<file path="src/rtl/ma_result_fifo.sv">
// Result FIFO behind the moving-average filter: show-ahead valid/ready output,
// fill level, sticky overflow and a saturating drop counter.
module ma_result_fifo #(
    parameter int DATA_WIDTH = 16,
    parameter int DEPTH      = 8
) (
    input  logic                    clk,
    input  logic                    rst_n,
    input  logic                    clear,
    input  logic [DATA_WIDTH-1:0]   in_data,
    input  logic                    in_valid,
    output logic [DATA_WIDTH-1:0]   out_data,
    output logic                    out_valid,
    input  logic                    out_ready,
    output logic [$clog2(DEPTH):0]  level,
    output logic                    full,
    output logic                    overflow,
    output logic [7:0]              drop_cnt
);

    localparam int ADDR_W = $clog2(DEPTH);
    localparam logic [ADDR_W:0] LVL_ONE  = {{ADDR_W{1'b0}}, 1'b1};
    localparam logic [ADDR_W:0] LVL_FULL = {1'b1, {ADDR_W{1'b0}}};
    localparam logic [ADDR_W:0] LVL_ZERO = {(ADDR_W+1){1'b0}};

    logic [DATA_WIDTH-1:0] mem_r [DEPTH];
    logic [ADDR_W:0]       wr_ptr_r, rd_ptr_r, level_r;
    logic [ADDR_W:0]       wr_ptr_nxt_s, rd_ptr_nxt_s, level_nxt_s;
    logic                  out_valid_r, full_r, overflow_r;
    logic                  out_valid_nxt_s, full_nxt_s, overflow_nxt_s;
    logic [7:0]            drop_cnt_r, drop_cnt_nxt_s;
    logic                  pop_s, push_s, drop_s, mem_we_s;

    // Handshake decode and next-state computation; clear overrides push and pop.
    always_comb begin
        pop_s           = out_valid_r && out_ready;
        push_s          = in_valid && (!full_r || pop_s);
        drop_s          = in_valid && full_r && !pop_s;
        mem_we_s        = push_s && !clear;
        wr_ptr_nxt_s    = wr_ptr_r;
        rd_ptr_nxt_s    = rd_ptr_r;
        level_nxt_s     = level_r;
        overflow_nxt_s  = overflow_r;
        drop_cnt_nxt_s  = drop_cnt_r;
        if (clear) begin
            wr_ptr_nxt_s   = LVL_ZERO;
            rd_ptr_nxt_s   = LVL_ZERO;
            level_nxt_s    = LVL_ZERO;
            overflow_nxt_s = 1'b0;
            drop_cnt_nxt_s = 8'd0;
        end else begin
            if (push_s) begin
                wr_ptr_nxt_s = wr_ptr_r + LVL_ONE;
            end else begin
                wr_ptr_nxt_s = wr_ptr_r;
            end
            if (pop_s) begin
                rd_ptr_nxt_s = rd_ptr_r + LVL_ONE;
            end else begin
                rd_ptr_nxt_s = rd_ptr_r;
            end
            case ({push_s, pop_s})
                2'b10:   level_nxt_s = level_r + LVL_ONE;
                2'b01:   level_nxt_s = level_r - LVL_ONE;
                default: level_nxt_s = level_r;
            endcase
            if (drop_s) begin
                overflow_nxt_s = 1'b1;
                if (drop_cnt_r != 8'hFF) begin
                    drop_cnt_nxt_s = drop_cnt_r + 8'd1;
                end else begin
                    drop_cnt_nxt_s = drop_cnt_r;
                end
            end else begin
                overflow_nxt_s = overflow_r;
                drop_cnt_nxt_s = drop_cnt_r;
            end
        end
        // Flags are registered from the next level so they never see in_valid/out_ready combinationally.
        out_valid_nxt_s = (level_nxt_s != LVL_ZERO);
        full_nxt_s      = (level_nxt_s == LVL_FULL);
    end

    // Control state registers.
    always_ff @(posedge clk or negedge rst_n) begin
        if (!rst_n) begin
            wr_ptr_r    <= LVL_ZERO;
            rd_ptr_r    <= LVL_ZERO;
            level_r     <= LVL_ZERO;
            out_valid_r <= 1'b0;
            full_r      <= 1'b0;
            overflow_r  <= 1'b0;
            drop_cnt_r  <= 8'd0;
        end else begin
            wr_ptr_r    <= wr_ptr_nxt_s;
            rd_ptr_r    <= rd_ptr_nxt_s;
            level_r     <= level_nxt_s;
            out_valid_r <= out_valid_nxt_s;
            full_r      <= full_nxt_s;
            overflow_r  <= overflow_nxt_s;
            drop_cnt_r  <= drop_cnt_nxt_s;
        end
    end

    // Sample storage; contents are don't-care until written, so no reset.
    always_ff @(posedge clk) begin
        if (mem_we_s) begin
            mem_r[wr_ptr_r[ADDR_W-1:0]] <= in_data;
        end
    end

    assign out_data  = out_valid_r ? mem_r[rd_ptr_r[ADDR_W-1:0]] : {DATA_WIDTH{1'b0}};
    assign out_valid = out_valid_r;
    assign level     = level_r;
    assign full      = full_r;
    assign overflow  = overflow_r;
    assign drop_cnt  = drop_cnt_r;

endmodule

</file>
<file path="config.mk">
export PLATFORM = ihp-sg13g2
export DESIGN_NAME = ma_result_fifo
export DESIGN_NICKNAME = d
export VERILOG_FILES = /design/src/rtl/ma_result_fifo.sv
export SDC_FILE = /design/constraint.sdc
export NUM_CORES = 1
export LEC_CHECK = 0
export ABC_AREA = 1
export BUFFER_PORTS_ARGS = -buffer_cell sg13g2_buf_2
export CAP_MARGIN = 20
export CORE_MARGIN = 25
export CORE_UTILIZATION = 55
export CTS_CLUSTER_DIAMETER = 50
export DETAILED_ROUTE_END_ITERATION = 16
export PLACE_DENSITY = 0.73
export SETUP_SLACK_MARGIN = 0.02
export SLEW_MARGIN = 10
export SYNTH_ARGS = -nofsm -noshare
export SYNTH_HDL_FRONTEND = slang
export SYNTH_SLANG_ARGS = --single-unit
export TNS_END_PERCENT = 50
</file>
<file path="constraint.sdc">
create_clock -name clk -period 1.4 [get_ports clk]
set_input_delay 0 -clock clk [delete_from_list [all_inputs] [get_ports clk]]
set_output_delay 0 -clock clk [all_outputs]
set_load 0.02 [all_outputs]
</file>
# After elaboration in Yosys (flattened, before gate mapping)
# Memories as Yosys holds them, arrays and structs flattened.
# Cells that the tools add are included.
# totals
register_bits	23
ramBits	128
n_memories	1
# op_classes
add_sub_neg	5
n_eq_ne	4
n_mux	14
reduce_logical	15
# mem_list
memory	words	word_bits	read_ports	rd_ports_with_merged_regs	wr	line	rtl
mem_r	8	16	1	0	1	26	logic [DATA_WIDTH-1:0] mem_r [DEPTH];
# ops
op	count
2-to-1 mux 8 bit	3
2-to-1 mux 4 bit	5
2-to-1 mux 16 bit	1
adder 4 x 1 -> 4 bit, second input constant	3
adder 8 x 1 -> 8 bit, second input constant	1
!= test 8 bit, second input constant	1
one-hot mux 4 bit (2 select lines)	1
nonzero test 2 bit	4
logical AND 1 bit	5
== test 4 bit, second input constant	1
2-to-1 mux 1 bit	4
nonzero test 4 bit	1
subtractor 4 x 1 -> 4 bit, second input constant	1
zero test 1 bit	3
== test 2 x 1 -> 1 bit, second input constant	1
== test 2 bit, second input constant	1
AND reduction 2 bit	1
logical OR 1 bit	1

# Depth between registers and ports, before layout
# depth
depth_word	7
depth_mapped	11

# Least setup slack after synthesis
# OpenSTA, ideal clock, no wires.
# synth_path
path_type	reg2reg
from	reg drop_cnt_r[0] (netlist: drop_cnt[0])
to	reg drop_cnt_r[4] (netlist: drop_cnt[4])
arrival_ns	0.991
required_ns	1.280
slack_ns	0.289
path_stages_with_launch	9
n_path_buf	0
synth_period_minus_slack_ns	1.111
cell_sequence	dfrbpq_1 nand3_1 nor2b_2 nand2_2 nor3_2 a21oi_2 and2_1 nor2_1 nor2_1
# synth_via
elab_chain_cells	4
elab_cells_between_ends	7
# synth_rtl
item	line	rtl
start: declaration	31	logic [7:0] drop_cnt_r, drop_cnt_nxt_s;
start signal: assignment	101	drop_cnt_r <= drop_cnt_nxt_s;
adder 8 x 1 -> 8 bit	70	drop_cnt_nxt_s = drop_cnt_r + 8'd1;
2-to-1 mux 8 bit	69	if (drop_cnt_r != 8'hFF) begin
2-to-1 mux 8 bit	67	if (drop_s) begin
2-to-1 mux 8 bit	45	if (clear) begin
# Parallel ways exist; a longest one is shown, timed or not. The select of a mux whose other input is x is not followed.
# A chain may end at the register's enable or synchronous reset.

# Final worst setup path
# layout_path
from	reg rd_ptr_r[0]
to	out out_data[13]
# layout_via
elab_chain_cells	2
# layout_rtl
item	line	rtl
start: declaration	27	logic [ADDR_W:0] wr_ptr_r, rd_ptr_r, level_r;
start signal: assignment	96	rd_ptr_r <= rd_ptr_nxt_s;
memory (8 x 16 bit)	--	
2-to-1 mux 16 bit	112	assign out_data = out_valid_r ? mem_r[rd_ptr_r[ADDR_W-1:0]] : {DATA_WIDTH{1'b0}};
end: declaration	12	output logic [DATA_WIDTH-1:0] out_data,
# No other way between the ends.

==> results.ini <==
[outcome]
status=finished, violations left
violations=max-fanout violations

[placed_design]
port_buffers=51
dp_hpwl_um=18600
gp_congestion=0.511
placed_cell_area_sq_um=14700
placed_cells=1030
place_ws_ns=0.209

[routing]
finalWirelength_um=26300
routed_via_density=5.63
drt_first_pass_iters=4
vias=6326
drcViolationCount=0
drt_iter0_markers=338
ant_nets=0
wl_per_cell_um=23.4

[logic_synthesis]
synth_cell_types=28
synth_warnings=1
synth_comb_area_leader=compound AO/OA/AOI/OAI gates
synth_xor_area_share_pct=0.222
synthSimpleGateAreaFrac_pct=16.0
netlist_area_sq_um=13100
synth_mux_area_share_pct=1.53
synth_compound_area_share_pct=19.2
synth_cells=822
synth_area_per_cell_sq_um=15.9
ys_seq_elements=149
ys_seq_area_share_pct=55.9

[cts]
cts-buffers-inserted=49
cts_root_buf=buf_8
cts_htree_levels=5
clk_pin_slew_ns=0.03
worstSkewPairLatency_ns=0.37
numClockSinks=149
cts_tree=built
cts_max_path_buffers=3

[sta]
post-route-min-period_ns=1.36
fmax_mhz=734
maxSlewHeadroom_pct=89.6
fin_hold_ws_ns=0.207
drv_fanout=1
setup_ws_ns=0.0383
grt_setup_unrepaired=true
worstMarginPinSlew_ns=0.260
clock_skew_ns=0.00695
maxSlewViolCount=0
setup_viol=0
hold_viol_final=0
setup_tns_ns=0
finalCritPeriodShare_pct=97.3

[cells_and_area]
drive_gt1_share_pct=16.6
fillers=1040
area_growth_syn_to_layout_pct=31.9
fin_util_pct=74.2
finalNetCount=1136
antenna_cells=0
area.sequential_sq_um=7300
multi_input_area_sq_um=4960
fin_area_sq_um=17200
stdcell_count=1124

[setup_path]
critPathLaunchType=flop
end_kind=primary output
crit_type=flop to primary output
crit_path_cell_trace=inv_4 > nor2_2 > buf_2 > o21ai_1 > a21oi_1 > nor2_1 > a21oi_2 > buf_8
critPathTopFamily=buffers and inverters
crit_required_ns=1.40
slowest_stage=dfrbpq_2
critPathArrivalTime_ns=1.36
cp_max_fo=7
worst_path_largest_cell_delay_ns=0.23
cp.buffers_inverters=3

[power_and_ir_drop]
powerDensity_nw_per_um2=810
ir_drop_v=0.0222
design_power_total_mw=14.0
leakagePower_nw=503

[global_routing]
first_global_vias=6320
antenna_found_initial=0
gr-total-overflow=0
grt_pass1_wl_um=40300
grt_max_degree=17
grtUsageTotal_pct=8.33

[floorplan]
initial_core_util_pct=56.3
die_area_sq_um=41700
tap-cell-count=0
core-area_sq_um=23200
row_count=40
dieWidth_um=204
die_y_um=204
ioPinCount=52

[min_path]
worstHoldPathType=input port to flop

[run]
cap_violations=0

==> worst register-to-register path, delay by kind of cell (launching register included) <==
kind                   cells  stage delay [ns]
AOI/OAI and AO/OA          3             0.29
buffers and inverters      1             0.15
and+or+nand+nor            4             0.43
DFF                        1             0.23
==> synth_stat cells (all sizes together) <==
master / count / area, sq um
tiehi: 1 / 7.26
nand3: 27 / 245
o21ai: 173 / 1570
buf: 56 / 494
xnor2: 2 / 29.0
nand2b: 36 / 327
nor3: 8 / 102
a22oi: 7 / 75.9
dfrbpq: 149 / 7300
nor4: 1 / 10.9
a21oi: 74 / 677
a21o: 15 / 191
nand4: 1 / 10.9
nor2: 25 / 200
mux2: 11 / 200
and2: 3 / 27.2
nand2: 147 / 1090
nand3b: 1 / 12.7
nor2b: 7 / 74.4
inv: 78 / 432
==> cell type report <==
| type | count | area share [%] |
|---|---|---|
| Clock buffer | 49 | 8.73 |
| Clock inverter | 11 | 0.347 |
| Inverter | 78 | 2.58 |
| Multi-Input combinational cell | 538 | 28.8 |
| Sequential cell | 149 | 42.4 |
| Tie cell | 128 | 5.39 |
| Timing Repair Buffer | 171 | 11.8 |
==> path summary, 6_finish.rpt <==
| check | cells after the start | start | slack, ns | endpoint |
|---|---|---|---|---|
| worst min-delay path | 3 | clear | 0.21 | drop_cnt[3] |
| worst min register to register | 2 | mem_r[2][11] | 0.29 | mem_r[2][11] |
| worst max-delay path | 8 | rd_ptr_r[0] | 0.04 | out_data[13] |
| min in group asynchronous | 2 | rst_n | 0.27 | drop_cnt[0] |
| max in group asynchronous | 3 | rst_n | 0.82 | rd_ptr_r[1] |
| worst max register to register | 8 | drop_cnt[0] | 0.16 | drop_cnt[0] |
==> cell families after synthesis <==
logic type	after synthesis
xor gates and xnor gates	2
AOI/OAI and AO/OA	269
DFF	149
and+or+nand+nor	256
other	1
muxes	11
buffers and inverters	134
==> metal layers <==
layer / wire length, um / track usage [%] / part of all wire [%]
Metal3: 11800 / 13.9 / 45
Metal4: 705 / 0 / 2.7
Metal5: 0 / 0 / 0
Metal2: 13800 / 20.0 / 52
==> repair_timing <==
item                                    4_1_cts  5_1_grt
setup buffers                                 2       11
hold buffers                                 21        0
gates resized for setup                      36       50
pin swaps                                     2       11
endpoints found under the setup margin       16       16
endpoints found under the hold margin       138        0
==> placed cells by master, fill, tap and decap left out, drive strengths merged <==
cell	count
o21ai	173
a21oi	74
nor3	8
mux2	11
nor2	25
tiehi	128
nor2b	7
nand2	147
a21o	15
inv	89
dfrbpq	149
and2	3
nand4	1
nand3	27
nor4	1
nand2b	36
a22oi	7
dlygate4sd3	21
xnor2	2
buf	199
nand3b	1
==> power breakdown <==
| part | total, mW | switching (mW) | internal (mW) |
|---|---|---|---|
| Clock | 4.93 | 1.52 | 3.41 |
| Combinational | 2.06 | 1.16 | 0.900 |
| Sequential | 6.97 | 0.253 | 6.71 |
| Total | 14.0 | 2.93 | 11.0 |
==> flip-flops by register name, indices dropped and copies added, names as in the netlist <==
name / count
drop_cnt: 8
full: 1
level: 4
mem_r: 128
out_valid: 1
overflow: 1
rd_ptr_r: 3
wr_ptr_r: 3
Note: power is estimated with default switching activity, not from simulation.
